--- src/rtl/tdc_ctrl_pkg.sv ---
// Shared types and constants for the TDC start/stop pair sequencer.
package tdc_ctrl_pkg;

  localparam int TS_W_DEF = 37;
  localparam int CNT_W    = 16;
  localparam logic [CNT_W-1:0] CNT_MAX = 16'hFFFF;

  // Pair sequencer states; IDLE is the only non-busy state.
  typedef enum logic [2:0] {
    IDLE      = 3'd0,
    WAIT_STOP = 3'd1,
    SEND_A    = 3'd2,
    SEND_B    = 3'd3,
    HOLD      = 3'd4
  } state_t;

  // Number of strobes present in one cycle (0, 1 or 2), used for lost-event counting.
  function automatic logic [1:0] evt_count(input logic a, input logic b);
    return {1'b0, a} + {1'b0, b};
  endfunction

endpackage

--- src/rtl/sat_cnt.sv ---
// Saturating event counter: adds 0, 1 or 2 per cycle, sticks at all-ones,
// and a clear wins over any increment in the same cycle.
module sat_cnt
  import tdc_ctrl_pkg::*;
#(
  parameter int W = CNT_W
) (
  input  logic         clk,
  input  logic         rst,
  input  logic         clr_i,
  input  logic [1:0]   inc_i,
  output logic [W-1:0] cnt_o
);

  logic [W-1:0] cnt_q;
  logic [W-1:0] cnt_d;
  logic [W:0]   sum;

  // Next count: clear first, otherwise add with saturation on carry-out.
  always_comb begin
    sum   = {1'b0, cnt_q} + (W+1)'(inc_i);
    cnt_d = cnt_q;
    if (clr_i) begin
      cnt_d = '0;
    end else if (sum[W]) begin
      cnt_d = '1;
    end else begin
      cnt_d = sum[W-1:0];
    end
  end

  // Count register with synchronous active-low reset.
  always_ff @(posedge clk) begin
    if (!rst) begin
      cnt_q <= '0;
    end else begin
      cnt_q <= cnt_d;
    end
  end

  assign cnt_o = cnt_q;

endmodule

--- src/rtl/tdc_pair_ctrl.sv ---
// TDC pair sequencer: pairs a start timestamp with the next stop timestamp,
// enforces a stop timeout, emits the pair as two back-to-back beats and then
// holds off so the downstream subtractor can finish. Counts good pairs and
// lost/orphan events.
//
// Interface semantics: start_valid/stop_valid are one-cycle strobes with the
// timestamp valid in the same cycle; there is no backpressure in either
// direction. out_dval is a one-cycle beat strobe qualifying out_mlt; the
// downstream must accept every beat. out_mlt holds its value between beats.
module tdc_pair_ctrl
  import tdc_ctrl_pkg::*;
#(
  parameter int TS_W    = TS_W_DEF,
  parameter int TIMEOUT = 4096,
  parameter int HOLDOFF = 2,
  parameter int GATE_EN = 1
) (
  input  logic             clk,
  input  logic             rst,
  input  logic             enable,
  input  logic             gate,
  input  logic             start_valid,
  input  logic [TS_W-1:0]  start_ts,
  input  logic             stop_valid,
  input  logic [TS_W-1:0]  stop_ts,
  input  logic             clr_cnt,
  output logic             out_dval,
  output logic [TS_W-1:0]  out_mlt,
  output logic             busy,
  output logic             timeout_p,
  output logic [CNT_W-1:0] pair_cnt,
  output logic [CNT_W-1:0] lost_cnt,
  output state_t           dbg_state
);

  localparam logic [15:0] TIMER_LAST = 16'(TIMEOUT - 1);
  localparam logic [15:0] HOLD_LOAD  = 16'(HOLDOFF - 1);

  state_t          state_q, state_d;
  logic [TS_W-1:0] start_q, start_d;
  logic [TS_W-1:0] stop_q, stop_d;
  logic [15:0]     timer_q, timer_d;
  logic [15:0]     hold_q, hold_d;
  logic            dval_q, dval_d;
  logic [TS_W-1:0] mlt_q, mlt_d;
  logic            busy_q, busy_d;
  logic            tmo_q, tmo_d;

  logic            start_ok;
  logic            expire;
  logic [1:0]      lost_inc;
  logic [1:0]      pair_inc;

  // A start qualifies only while enabled and, when gating is on, inside the gate.
  assign start_ok = start_valid && enable && (gate || (GATE_EN == 0));

  // State and datapath registers; reset abandons any pair in flight.
  always_ff @(posedge clk) begin
    if (!rst) begin
      state_q <= IDLE;
      start_q <= '0;
      stop_q  <= '0;
      timer_q <= '0;
      hold_q  <= '0;
      dval_q  <= 1'b0;
      mlt_q   <= '0;
      busy_q  <= 1'b0;
      tmo_q   <= 1'b0;
    end else begin
      state_q <= state_d;
      start_q <= start_d;
      stop_q  <= stop_d;
      timer_q <= timer_d;
      hold_q  <= hold_d;
      dval_q  <= dval_d;
      mlt_q   <= mlt_d;
      busy_q  <= busy_d;
      tmo_q   <= tmo_d;
    end
  end

  // Next-state logic: pairing, re-trigger, abort, timeout and hold-off sequencing.
  always_comb begin
    state_d  = state_q;
    start_d  = start_q;
    stop_d   = stop_q;
    timer_d  = timer_q;
    hold_d   = hold_q;
    lost_inc = 2'd0;
    pair_inc = 2'd0;
    expire   = 1'b0;
    case (state_q)
      IDLE: begin
        if (start_ok) begin
          start_d = start_ts;
          timer_d = '0;
          state_d = WAIT_STOP;
        end
        // A stop with no pending start has nothing to pair with.
        if (stop_valid) begin
          lost_inc = 2'd1;
        end
      end
      WAIT_STOP: begin
        if (stop_valid) begin
          stop_d   = stop_ts;
          state_d  = SEND_A;
          lost_inc = {1'b0, start_valid};
        end else if (start_ok) begin
          start_d  = start_ts;
          timer_d  = '0;
          lost_inc = 2'd1;
        end else if (!enable) begin
          state_d  = IDLE;
          lost_inc = 2'd1;
        end else if (timer_q == TIMER_LAST) begin
          expire   = 1'b1;
          state_d  = IDLE;
          lost_inc = 2'd1;
        end else begin
          timer_d = timer_q + 16'd1;
        end
      end
      SEND_A: begin
        lost_inc = evt_count(start_valid, stop_valid);
        state_d  = SEND_B;
      end
      SEND_B: begin
        lost_inc = evt_count(start_valid, stop_valid);
        pair_inc = 2'd1;
        hold_d   = HOLD_LOAD;
        state_d  = HOLD;
      end
      HOLD: begin
        lost_inc = evt_count(start_valid, stop_valid);
        if (hold_q == 16'd0) begin
          state_d = IDLE;
        end else begin
          hold_d = hold_q - 16'd1;
        end
      end
      default: begin
        state_d = IDLE;
      end
    endcase
  end

  // Output logic: registered beats follow the state being entered, so a stop
  // at edge N produces the start beat after N and the stop beat after N+1.
  always_comb begin
    dval_d = 1'b0;
    mlt_d  = mlt_q;
    busy_d = (state_d != IDLE);
    tmo_d  = expire;
    if (state_d == SEND_A) begin
      dval_d = 1'b1;
      mlt_d  = start_q;
    end else if (state_d == SEND_B) begin
      dval_d = 1'b1;
      mlt_d  = stop_q;
    end
  end

  sat_cnt #(.W(CNT_W)) u_pair_cnt (
    .clk   (clk),
    .rst   (rst),
    .clr_i (clr_cnt),
    .inc_i (pair_inc),
    .cnt_o (pair_cnt)
  );

  sat_cnt #(.W(CNT_W)) u_lost_cnt (
    .clk   (clk),
    .rst   (rst),
    .clr_i (clr_cnt),
    .inc_i (lost_inc),
    .cnt_o (lost_cnt)
  );

  assign out_dval  = dval_q;
  assign out_mlt   = mlt_q;
  assign busy      = busy_q;
  assign timeout_p = tmo_q;
  assign dbg_state = state_q;

endmodule
--- config.mk ---
export PLATFORM = asap7
export DESIGN_NAME = tdc_pair_ctrl
export DESIGN_NICKNAME = d
export VERILOG_FILES = /design/src/rtl/tdc_ctrl_pkg.sv /design/src/rtl/sat_cnt.sv /design/src/rtl/tdc_pair_ctrl.sv
export SDC_FILE = /design/constraint.sdc
export NUM_CORES = 1
export LEC_CHECK = 0
export BUFFER_PORTS_ARGS = -buffer_cell BUFx4_ASAP7_75t_R
export CORE_AREA = 1.5 1.5 18.1 14.2
export CORNER = BC
export DETAILED_ROUTE_END_ITERATION = 8
export DIE_AREA = 0 0 19.6 15.7
export PLACE_DENSITY = 0.93
export RECOVER_POWER = 100
export SLEW_MARGIN = 10
export SYNTH_ARGS = -nofsm -noshare
export SYNTH_HDL_FRONTEND = slang
export SYNTH_SLANG_ARGS = --single-unit
--- constraint.sdc ---
# times in ps, capacitances in fF
create_clock -name clk -period 915 [get_ports clk]
set_input_delay 45.75 -clock clk [delete_from_list [all_inputs] [get_ports clk]]
set_output_delay 45.75 -clock clk [all_outputs]
set_load 2 [all_outputs]
## Yosys cells after proc, flatten, opt, wreduce, memory -nomap -nowiden

Cells that the tools add are included.

- Add/sub/neg operators: 5
- Bitwise logic cells: 3
- Reduce and logical (&&, ||, !) cells: 15
- Equal/unequal tests: 12
- Mux-type cells: 32

Operator list:

| cell | count |
|---|---|
| 37-bit two-way mux | 4 |
| 16-bit two-way mux | 8 |
| 37-bit case mux with 2 select lines | 1 |
| 16-bit case mux with 2 select lines | 2 |
| 3-bit two-way mux | 6 |
| 16-bit by 1-bit adder with 17-bit output | 1 |
| 16-bit by 2-bit adder with 17-bit output | 1 |
| 16-bit by 1-bit adder with 16-bit output (second input constant) | 1 |
| 16-bit by 12-bit == test with 1-bit output (second input constant) | 1 |
| 16-bit zero test | 1 |
| 16-bit by 1-bit subtractor with 16-bit output (second input constant) | 1 |
| 3-bit case mux with 5 select lines | 1 |
| 3-bit by 2-bit == test with 1-bit output (second input constant) | 4 |
| 1-bit two-way mux | 9 |
| 2-bit != test (second input constant) | 3 |
| 3-bit != test (second input constant) | 2 |
| 2-bit case mux with 3 select lines | 1 |
| 2-bit AND reduction | 3 |
| 2-bit nonzero test | 3 |
| 5-bit AND reduction | 1 |
| 5-bit OR reduction | 1 |
| 3-bit by 1-bit == test with 1-bit output (second input constant) | 1 |
| 3-bit == test (second input constant) | 1 |
| 3-bit zero test | 1 |
| other kinds (6) | 9 |

- Word-level logic and storage cells: 78
- Register bits: 181
- Output and inout bits: 75

## Logic depth before layout (Yosys ltp)

Gate-level depths: netlist of the first run.

- Depth in word-level cells: 9
- Depth in mapped cells: 16
- Mapped depth without buffers: 14

## Modules after synthesis

From an unflattened synthesis of the first run, not the netlist that was laid out.

- Cell total of the unflattened synthesis: 930
- Area total of the unflattened synthesis: 124.572 µm²

Modules (own cells, without submodules):

| module | sequential area each (µm²) | cells each | area each (µm²) | instances |
|---|---|---|---|---|
| tdc_pair_ctrl | 43.157 | 721 | 98.605 | 1 |
| sat_cnt at u_lost_cnt | 4.666 | 105 | 13.107 | 1 |
| sat_cnt at u_pair_cnt | 4.666 | 104 | 12.860 | 1 |

## Worst setup path after synthesis of the first run

OpenSTA, ideal clock, no wires.

- Path type: reg-to-reg
- Start point: register timer_q[5]
- End point: register u_lost_cnt.cnt_q[11] (netlist: u_lost_cnt.cnt_o[11])
- Setup time: 15.2 ps
- Setup slack: 523.0 ps
- Data arrival time: 376.8 ps
- Path buffers: 2
- Clock period less this slack: 392.0 ps
- Stages on the path, launching flop included: 17
- Path through: DFFHQNx1 OR5x1 OR3x1 BUFx6f OR3x1 AND3x1 AND3x1 OR2x2 FAx1 INVx1 OR3x1 OR5x1 BUFx2 NOR3x1 OR2x2 OR5x1 AND3x2

- Cells in the longest elaborated chain, start to end: 8

RTL lines:

| element | RTL line | RTL |
|---|---|---|
| start, declared | tdc_pair_ctrl.sv:42 | `logic [15:0] timer_q, timer_d;` |
| start signal, assigned | tdc_pair_ctrl.sv:73 | `timer_q <= timer_d;` |
| 16-bit by 12-bit == test with 1-bit output | tdc_pair_ctrl.sv:116 | `end else if (timer_q == TIMER_LAST) begin` |
| 1-bit two-way mux | tdc_pair_ctrl.sv:116 |  |
| 1-bit two-way mux | tdc_pair_ctrl.sv:113 | `end else if (!enable) begin` |
| 1-bit two-way mux | tdc_pair_ctrl.sv:109 | `end else if (start_ok) begin` |
| 1-bit two-way mux | tdc_pair_ctrl.sv:105 | `if (stop_valid) begin` |
| 2-bit case mux with 3 select lines | tdc_pair_ctrl.sv:92 | `case (state_q)` |
| 16-bit by 2-bit adder with 17-bit output | sat_cnt.sv:21 | `sum = {1'b0, cnt_q} + (W+1)'(inc_i);` |
| 16-bit two-way mux | sat_cnt.sv:25 | `end else if (sum[W]) begin` |
| end signal, assigned | sat_cnt.sv:37 | `cnt_q <= cnt_d;` |
| end, declared | sat_cnt.sv:15 | `logic [W-1:0] cnt_q;` |

No other way between the ends.
A chain may end at the register's enable or synchronous reset.

==> run metrics, run 1 <==
status finished, violations left; failing checks max-capacitance violations, max-slew violations; part of the power in the clock network 0.421; Yosys top cell area share 0.444; initial core utilization 0.574; Setup TNS 0 ps; critical path's top delay family simple AND/OR/NAND/NOR gates; Setup crit end kind flop; r2r setup slk 455 ps; I/O Buffers 155; post-place setup slack 498 ps; most frequent cells in the layout DFFHQNx1, BUFx4, NAND2x1; wire length per cell 2.05 um; register share of total power 0.488; XOR/XNOR Fraction of Synth Area 0.0285; CTS tree done; post-synth top area cell DFFHQNx1; HP Start stop_ts[13]; syn avg cell area 0.135 um2; CP max FO 61; Cell Rows 46; Worst path slowest cell OR3x1; gr ovfl total 0; Combinational Power Share 0.090; Synth Warn # 1; DRT M2 WL 865 um; pwr dens 4670 mW/mm2; final WL approximately 2.2 mm; # diodes 0; Post-Syn Area ~120 um2; Post-Syn Nets 958; largest family of logic cells by synthesized area compound AO/OA/AOI/OAI gates; simple-gate share of the synthesized area 0.208; Post-Syn Instances 876; H-Tree Depth 4; first-pass GRT wire length 3.62 mm; vias in the first global route 7,449; I/O Pins between 150 and 200; Post-CTS Setup Inserts 0; buffer and inverter count on the worst path 1; RR Endpoint stop_q[0]$_SDFFE_PN0P_; DRT Pass-1 Iters 4; top cells by area, synth DFFHQNx1, OA211x2, NAND2x1; Clock Latency Late Sink about 66 ps; Net Sw Frac 0.266; post-detailed-route count of antenna-violating nets 0; worst hold path depth 2; Max-slew headroom -0.502; worst r2r src out_dval$_SDFF_PN0_; Worst-path clk slew 17 ps; crit path DAT a little over 500 ps; final hold violation count 0; Worst setup SP type flop; cell internal pwr 0.474 mW; highest clock rate 2.17 GHz; Final Skew 6.94 ps; leakage 90.0 nW; clock period minus worst slack approximately 460 ps; crit path kind reg2reg; WL M3 1.07 mm; DIE AREA 308 um2; CTS Root Cell BUFx4; Adder-Cell Fraction of Synth Area 0.00173; Remaining DRCs 0; Post-DP HPWL 1.55 mm; sequential fraction of the synthesis area 0.444; Peak VDD IR 0.00244 V; Max clock buf depth 2; RD Place Congestion 0.553; RSZ-0062 raised after global routing no; critical path depth in cells 4; Layout area overhead 17.2%; Final setup viols 0; crit share post-route 0.503; WP data required 966 ps; Iter 0 DRT Violations approximately 270; post_cts resized 0; die height 15.7 um; post-synthesis sequential element count 180; hold crit path type in2reg; share of layout cells above drive strength 1 0.403; GRT Overall Usage 0.0884; total core area 206 um2; final setup margin 455 ps; largest net degree at the start of global routing 134; Nets about 1,100; DR WL M4 roughly 190 um; clock net sink count 180; slowest stage delay, CP 169 ps; most common cell after layout, fill and taps aside DFFHQNx1; post-synth cell types 34; post-synthesis compound-gate area fraction 0.241; Psw between 0.15 and 0.2 mW; crit-path cells NAND2x1 -> OR3x1 -> BUFx2 -> OA211x2; Num CTS Buffers 17; vias 8,025; Via density between 7 and 8; Hold Path Sink stop_q[13]$_SDFFE_PN0P_; max-slew violations 187; Die X-Extent slightly below 20 um; Worst R2R Path Depth 4; hold_buf cts 0; worst slew pin tran 480 ps; max_cap viols 1
through the flow:
step                      hold WS, ps  total power, mW  utilization  cell area (um2)  instances
after floorplan                  37.2            0.365            -              118        876
after global placement           39.7            0.381        0.642              132       1064
after detailed placement         40.1            0.382        0.642              132       1064
after CTS                        4.24            0.646        0.674              139       1095
after global routing            0.487            0.659        0.673              138       1095
final                            3.69            0.646        0.673              138       1095
worst max-delay path by stage:
stage	startpoint	end
5_1_grt	out_dval$_SDFF_PN0_	stop_q[0]$_SDFFE_PN0P_
6_report	out_dval$_SDFF_PN0_	stop_q[0]$_SDFFE_PN0P_
3_5_place_dp	timer_q[4]$_SDFFE_PN0P_	u_lost_cnt.cnt_o[11]$_SDFF_PP0_
4_1_cts	timer_q[5]$_SDFFE_PN0P_	u_lost_cnt.cnt_o[11]$_SDFF_PP0_
3_3_place_gp	timer_q[4]$_SDFFE_PN0P_	u_lost_cnt.cnt_o[11]$_SDFF_PP0_
2_1_floorplan	timer_q[5]$_SDFFE_PN0P_	u_lost_cnt.cnt_o[11]$_SDFF_PP0_
cells by family (layout without fill, tap and decap cells):
kind of cell / count (synthesis) / in the layout
adders and majority gates: 1 / 1
and+or+nand+nor: 273 / 273
DFF: 180 / 180
xor gates and xnor gates: 21 / 21
buffers and inverters: 155 / 282
AOI/OAI and AO/OA: 246 / 246
sequential cells by signal (all words and copies together), names as in the netlist:
signal            cells
u_pair_cnt.cnt_o     16
busy                  1
out_mlt              37
timeout_p             1
timer_q              16
stop_q               37
u_lost_cnt.cnt_o     16
hold_q               16
start_q              37
out_dval              1
dbg_state             2
power groups by stage:
stage / clock (mW) / combinational [mW] / sequential (mW)
global route: 0.282 / 0.0607 / 0.316
detailed placement: 0 / 0.0559 / 0.326
floorplan: 0 / 0.0401 / 0.325
CTS: 0.274 / 0.0562 / 0.316
global placement: 0 / 0.0556 / 0.326
finish: 0.272 / 0.0584 / 0.315
final cells by class:
| cell class | count | area, um2 |
|---|---|---|
| multi-input cells | 541 | 56.7 |
| repair buffers | 158 | 16.0 |
| clock buffers | 18 | 3.81 |
| fillers | 976 | 67.4 |
| flip-flops and latches | 180 | 52.5 |
| inverters | 93 | 4.07 |
| well taps | 92 | 2.68 |
| clock inverters | 13 | 2.73 |
routing by layer:
layer	up-vias	track usage	share of wire
M7	-	0	0
M2	4232	0.198	0.38
M5	0	0.0340	0.055
M1	3222	-	-
M3	445	0.172	0.48
M6	0	0	0
M4	126	0.0289	0.083
Yosys cell counts (all sizes together):
cell type	instances
NOR3	1
AND2	21
XOR2	4
OA21	72
AOI211	1
OR4	16
AO21	18
BUF	62
AND5	2
OAI21	14
OAI22	38
AND3	26
AOI221	2
AOI21	10
NOR2	57
AND4	5
OR2	10
AO32	1
NAND2	96
XNOR2	17
OR3	31
OA211	88
DFFHQN	180
OR5	8
OA22	1
AO22	1
INV	93
FA	1
Note: power is estimated with default switching activity, not from simulation.
==> inputs of run 2 (changes only) <==
--- a/config.mk
+++ b/config.mk
@@ -5,12 +5,13 @@
 export SDC_FILE = /design/constraint.sdc
 export NUM_CORES = 1
 export LEC_CHECK = 0
+export ABC_AREA = 1
 export BUFFER_PORTS_ARGS = -buffer_cell BUFx4_ASAP7_75t_R
-export CORE_AREA = 1.5 1.5 18.1 14.2
+export CORE_AREA = 1.5 1.5 19.8 15.5
 export CORNER = BC
 export DETAILED_ROUTE_END_ITERATION = 8
-export DIE_AREA = 0 0 19.6 15.7
-export PLACE_DENSITY = 0.93
+export DIE_AREA = 0 0 21.3 17
+export PLACE_DENSITY = 0.88
 export RECOVER_POWER = 100
 export SLEW_MARGIN = 10
 export SYNTH_ARGS = -nofsm -noshare
==> constraint.sdc (replaced) <==
# times in ps, capacitances in fF
create_clock -name clk -period 370 [get_ports clk]
set_input_delay 18.5 -clock clk [delete_from_list [all_inputs] [get_ports clk]]
set_output_delay 18.5 -clock clk [all_outputs]
set_load 2 [all_outputs]
==> run metrics, run 2 <==
clock net sink count 180 (unchanged); top-count cell post-synth DFFHQNx1; vias 9,526 (+19%); Via density 6.81 (-7.0%); WP data required 423 ps (-544 ps); first-pass GRT wire length 4.38 mm (+21%); Worst path slowest cell DFFHQNx1; CP max FO 74 (+21%); status completed; crit share post-route 0.988 (+0.486); leakage 107 nW (+18%); wire length per cell 1.94 um (-5.4%); Synth Warn # 1 (unchanged); Post-DP HPWL 1.83 mm (+18%); Final setup viols 0 (unchanged); GRT Overall Usage 0.0919 (+0.00348); # diodes 0 (unchanged); Post-synth ARST share 0 (unchanged); crit-path cells INVx1 -> AND3x1 -> BUFx2 -> INVx1 -> NOR2x1 -> AO21x1 -> OAI21x1 -> BUFx3 -> NAND2x1 -> OA211x2; final hold violation count 0 (unchanged); Die X-Extent 21.3 um (+8.7%); DIE AREA 362 um2 (+18%); cell mode on critical path INVx1; Num CTS Buffers 17 (unchanged); hold crit path type in2reg; Worst-path clk slew 15 ps (-2 ps); top cells by area, synth DFFHQNx1, AOI21x1, NAND2x1; post-synth top area cell DFFHQNx1; RSZ-0062 raised after global routing no; max_cap viols 0 (-1); DRT Pass-1 Iters 4 (unchanged); crit path kind reg2reg; slowest stage delay, CP 42 ps (-126 ps); Final Skew 4.45 ps (-2.49 ps); Cell Rows 51 (+11%); Post-CTS Setup Inserts 0 (unchanged); post-place setup slack 36.6 ps (-462 ps); critical path's top delay family buffers and inverters; pwr dens 10,900 mW/mm2 (+130%); Max-slew headroom 0.234 (+0.736); CTS Root Cell BUFx4; total core area 251 um2 (+22%); most instantiated cells after synthesis DFFHQNx1, INVx1, NAND2x1, AO21x1; final setup margin 4.27 ps (-451 ps); post-synth cell types 37 (+8.8%); DP Cell Count 1,179 (+11%); Post-Syn Area 128 um2 (+8.5%); CTS tree done; max-slew violations 0 (-100%); Post-Syn Nets 1,049 (+9.5%); largest net degree at the start of global routing 75 (-44%); most common cell after layout, fill and taps aside BUFx2; Final Non-Filler Cells 1,398 (+28%); Setup crit end kind flop; Clock Latency Late Sink 64 ps (-2 ps); most frequent cells in the layout BUFx2, DFFHQNx1, BUFx4; Worst setup SP type flop; post-detailed-route count of antenna-violating nets 0 (unchanged); Layout area overhead 27.1%; Setup TNS 0 ps (unchanged); vias in the first global route 9,084 (+22%); Synth Flop Type DFFHQNx1; clock period minus worst slack 366 ps (-94.1 ps); gr ovfl total 0 (unchanged); Nets 1,365 (+27%); sequential fraction of the synthesis area 0.409 (-0.0349); crit path DAT 418 ps (-93 ps); post-synthesis sequential element count 180 (unchanged); share of layout cells above drive strength 1 0.431 (+0.0278); Max clock buf depth 2 (unchanged); worst slew pin tran 245 ps (-235 ps); Yosys top cell area share 0.409 (-0.0349); RD Place Congestion 0.556 (+0.62%); Remaining DRCs 0 (unchanged); final WL 2.72 mm (+21%); I/O Pins 156 (unchanged); die height 17 um (+8.3%); initial core utilization 0.510 (-0.0637); I/O Buffers 155 (unchanged); Iter 0 DRT Violations 252 (-7.7%); highest clock rate 2.73 GHz (+26%); Post-Syn Instances 967 (+10%); H-Tree Depth 4 (unchanged); Peak VDD IR 0.00466 V (+91%); final hold slack 2.62 ps (-1.07 ps); syn avg cell area 0.133 um2 (-1.7%); fin util 0.648 (-0.0242); buffer and inverter count on the worst path 4 (+3)
[run 2: cell types whose count changed after synthesis, moves of 17 or more]
cell	previous run	this run
INVx1	92	118
XOR2x2	4	21
NAND3x1	0	20
AO21x1	17	75
OR3x1	31	3
AND2x2	21	58
OA21x2	72	39
AOI21x1	10	73
OA211x2	88	39
[run 2: cells by family after synthesis]
logic type	share of synthesized area
compound gates	0.252
xor+xnor	0.0275
fa+ha+maj	0.00159
buf+inv	0.0783
flops	0.409
simple gates	0.231
[run 2: path summary, 6_finish.rpt]
kind                              startpoint                              end  slack, ps  cells after the start
max reg2reg          dbg_state[0]$_SDFF_PN0_         start_q[35]$_SDFFE_PN0P_          4                     10
max                  dbg_state[0]$_SDFF_PN0_         start_q[35]$_SDFFE_PN0P_          4                     10
min reg2reg  u_lost_cnt.cnt_o[15]$_SDFF_PP0_  u_lost_cnt.cnt_o[15]$_SDFF_PP0_         37                      1
min                                      rst         out_mlt[12]$_SDFFE_PN0P_          3                      3
[run 2: worst min-delay path, delay by kind of cell]
kind	cells	cell delay [ps]
buffers and inverters	2	38
AO/OA/AOI/OAI	1	19
[run 2: power by group]
group,internal (mW),total [mW],switching [mW]
Sequential,0.780,0.801,0.0215
Combinational,0.131,0.255,0.123
Clock,0.417,0.717,0.300
Total,1.33,1.77,0.444
[run 2: what timing repair did]
item	in CTS	in global routing
hold buffers	184	3
gates resized for setup	0	0
hold endpoints to repair	97	2
setup endpoints to repair	0	0
[run 2: area by class of cell]
cell class / count / area [um2]
flip-flops and latches: 180 / 52.5
clock inverters: 9 / 1.30
fillers: 1143 / 88.4
multi-input cells: 608 / 65.2
well taps: 102 / 2.97
inverters: 119 / 5.21
clock buffers: 23 / 5.18
repair buffers: 357 / 30.6
[run 2: stage by stage]
step / area (um2) / power [mW]
after CTS: 164 / 1.77
after global routing: 163 / 1.81
after floorplan: 128 / 0.983
after detailed placement: 144 / 1.03
final: 163 / 1.77
after global placement: 144 / 1.03
[run 2: metal layers]
metal | part of all wire | vias up | global-route usage | wire length (um)
M1 | - | 3816 | - | -
M2 | 0.38 | 5056 | 0.210 | 1030
M3 | 0.48 | 525 | 0.182 | 1310
M4 | 0.098 | 127 | 0.0292 | 265
M5 | 0.040 | 2 | 0.0270 | 108
M6 | 0 | 0 | 0 | 0
M7 | 0 | - | 0 | 0
==> inputs of run 3 (changes only) <==
--- a/config.mk
+++ b/config.mk
@@ -11,7 +11,8 @@
 export CORNER = BC
 export DETAILED_ROUTE_END_ITERATION = 8
 export DIE_AREA = 0 0 21.3 17
-export PLACE_DENSITY = 0.88
+export MAX_ROUTING_LAYER = M5
+export PLACE_DENSITY_LB_ADDON = 0.12
 export RECOVER_POWER = 100
 export SLEW_MARGIN = 10
 export SYNTH_ARGS = -nofsm -noshare
==> run metrics, run 3 (synthesis results as in run 2) <==
buffer and inverter count on the worst path 1 (-3); leakage 106 nW (-0.82%); Iter 0 DRT Violations 162 (-36%); status completed; Max-slew headroom 0.305 (+0.0708); vias 9,303 (-2.3%); worst hold path depth 3 (unchanged); Nets 1,352 (-0.95%); DP Cell Count 1,180 (+0.085%); wire length per cell 1.88 um (-3.3%); share of layout cells above drive strength 1 0.425 (-0.00577); pwr dens 10,900 mW/mm2 (+0.40%); GRT Overall Usage 0.114 (+0.0222); I/O Buffers 155 (unchanged); die height 17 um (unchanged); post_cts resized 0 (unchanged); Setup crit end busy$_SDFF_PN0_; Layout area overhead 26.0%; crit path kind reg2reg; slowest stage delay, CP 45 ps (+3 ps); vias in the first global route 8,740 (-3.8%); final hold violation count 0 (unchanged); first-pass GRT wire length 4.21 mm (-3.8%); final WL 2.60 mm (-4.2%); DRT M2 WL 1.12 mm (+8.3%); Worst setup SP type flop; Worst path slowest cell DFFHQNx1; Setup TNS 0 ps (unchanged); Num CTS Buffers 17 (unchanged); max-slew violations 0 (unchanged); Final Non-Filler Cells 1,385 (-0.93%); Post-DP HPWL 1.77 mm (-3.6%); Worst Setup SP hold_q[0]$_SDFFE_PN0P_; Final Skew 4.18 ps (-0.267 ps); Worst R2R Path Depth 12 (+2); DIE AREA 362 um2 (unchanged); hold_buf cts 169 (-8.2%); max_cap viols 0 (unchanged); largest net degree at the start of global routing 65 (-13%); r2r setup slk 32 ps (+27 ps); Peak VDD IR 0.00433 V (-7.0%); Final setup viols 0 (unchanged); crit path DAT 389 ps (-29 ps); Die X-Extent 21.3 um (unchanged); Post-CTS Setup Inserts 0 (unchanged); DR WL M4 171 um (-35%); highest clock rate 2.95 GHz (+8.0%); Worst-path clk slew 13 ps (-2 ps); top sig layer M5; CP max FO 15 (-80%); hold crit path type in2reg; most common cell after layout, fill and taps aside BUFx2; WL M3 1.21 mm (-7.8%); CTS tree done; RD Place Congestion 0.595 (+7.0%); # diodes 0 (unchanged); total core area 251 um2 (unchanged); worst slew pin tran 222 ps (-22.7 ps); Fillers 1,332 (+17%); H-Tree Depth 4 (unchanged); DRT Pass-1 Iters 4 (unchanged); initial core utilization 0.510 (unchanged); Via density 6.72 (-1.4%); WP data required 421 ps (-2 ps); RSZ-0062 raised after global routing no; Clock Latency Late Sink 63 ps (about the same); Remaining DRCs 0 (unchanged); clock period minus worst slack 338 ps (-27.2 ps); RR Endpoint busy$_SDFF_PN0_; post-detailed-route count of antenna-violating nets 0 (unchanged); Max clock buf depth 2 (unchanged); crit-path cells NAND2x1 -> NOR2x1 -> NAND3x2 -> NOR3x1 -> NAND3x1 -> NOR3x2 -> NAND3x1 -> NOR2x2 -> AOI21x1 -> BUFx2 -> NOR2x1 -> AOI21x1; CTS Root Cell BUFx4; clock net sink count 180 (unchanged); I/O Pins 156 (unchanged); worst r2r src hold_q[0]$_SDFFE_PN0P_; Setup crit end kind flop; Cell Rows 51 (unchanged); most frequent cells in the layout BUFx2, DFFHQNx1, BUFx4; crit share post-route 0.915 (-0.0736); critical path depth in cells 12 (+2); gr ovfl total 0 (unchanged); critical path's top delay family simple AND/OR/NAND/NOR gates
==> run 3: changes by cell type in the layout (fill, tap and decap cells not counted), sizes merged <==
cell     previous run  this run
BUF               380       373
INV               126       122
CKINVDC             2         0
==> run 3: worst min-delay path, stage by stage <==
cell and delay [ps]:
BUFx2 11, BUFx4 27, OA21x2 20
==> run 3: power breakdown <==
part	internal, mW	switching (mW)
clock network	0.435	0.276
registers	0.780	0.0209
logic	0.131	0.122
==> run 3: worst min-delay path by stage <==
stage                                          startpoint                              end  slack, ps
after floorplan                                    enable             timeout_p$_SDFF_PP0_         21
after global placement    u_lost_cnt.cnt_o[15]$_SDFF_PP0_  u_lost_cnt.cnt_o[15]$_SDFF_PP0_         36
after detailed placement  u_lost_cnt.cnt_o[15]$_SDFF_PP0_  u_lost_cnt.cnt_o[15]$_SDFF_PP0_         37
after CTS                                      stop_valid          stop_q[15]$_SDFFE_PN0P_        0.4
after global routing                           stop_valid           stop_q[2]$_SDFFE_PN0P_        0.7
final                                                 rst         out_mlt[12]$_SDFFE_PN0P_          2
==> run 3: stage by stage <==
step | power (mW) | worst slack, ps | cell area (um2) | hold slack, ps | util
2_1_floorplan | 0.983 | 46.5 | 128 | 21.3 | -
3_3_place_gp | 1.04 | 40.3 | 144 | 36.5 | 0.573
3_5_place_dp | 1.04 | 37.0 | 144 | 36.6 | 0.573
4_1_cts | 1.77 | 39.4 | 162 | 0.384 | 0.646
5_1_grt | 1.81 | 12.3 | 162 | 0.686 | 0.643
6_report | 1.76 | 31.5 | 162 | 2.13 | 0.643
==> run 3: cell type report <==
class,instances,area [um2],area share
clock buffer,29,5.79,0.0358
clock inverter,3,0.219,0.00135
inverter,119,5.22,0.0323
multi-input combinational,608,65.1,0.403
sequential,180,52.5,0.325
tap,102,2.97,0.0184
timing repair buffer,344,29.9,0.185
==> run 3: routing by layer <==
metal	track usage	vias to the layer above
M1	-	3791
M2	0.213	5015
M3	0.165	381
M4	0.0251	116
M5	0.0258	0
M6	-	0
M7	-	-
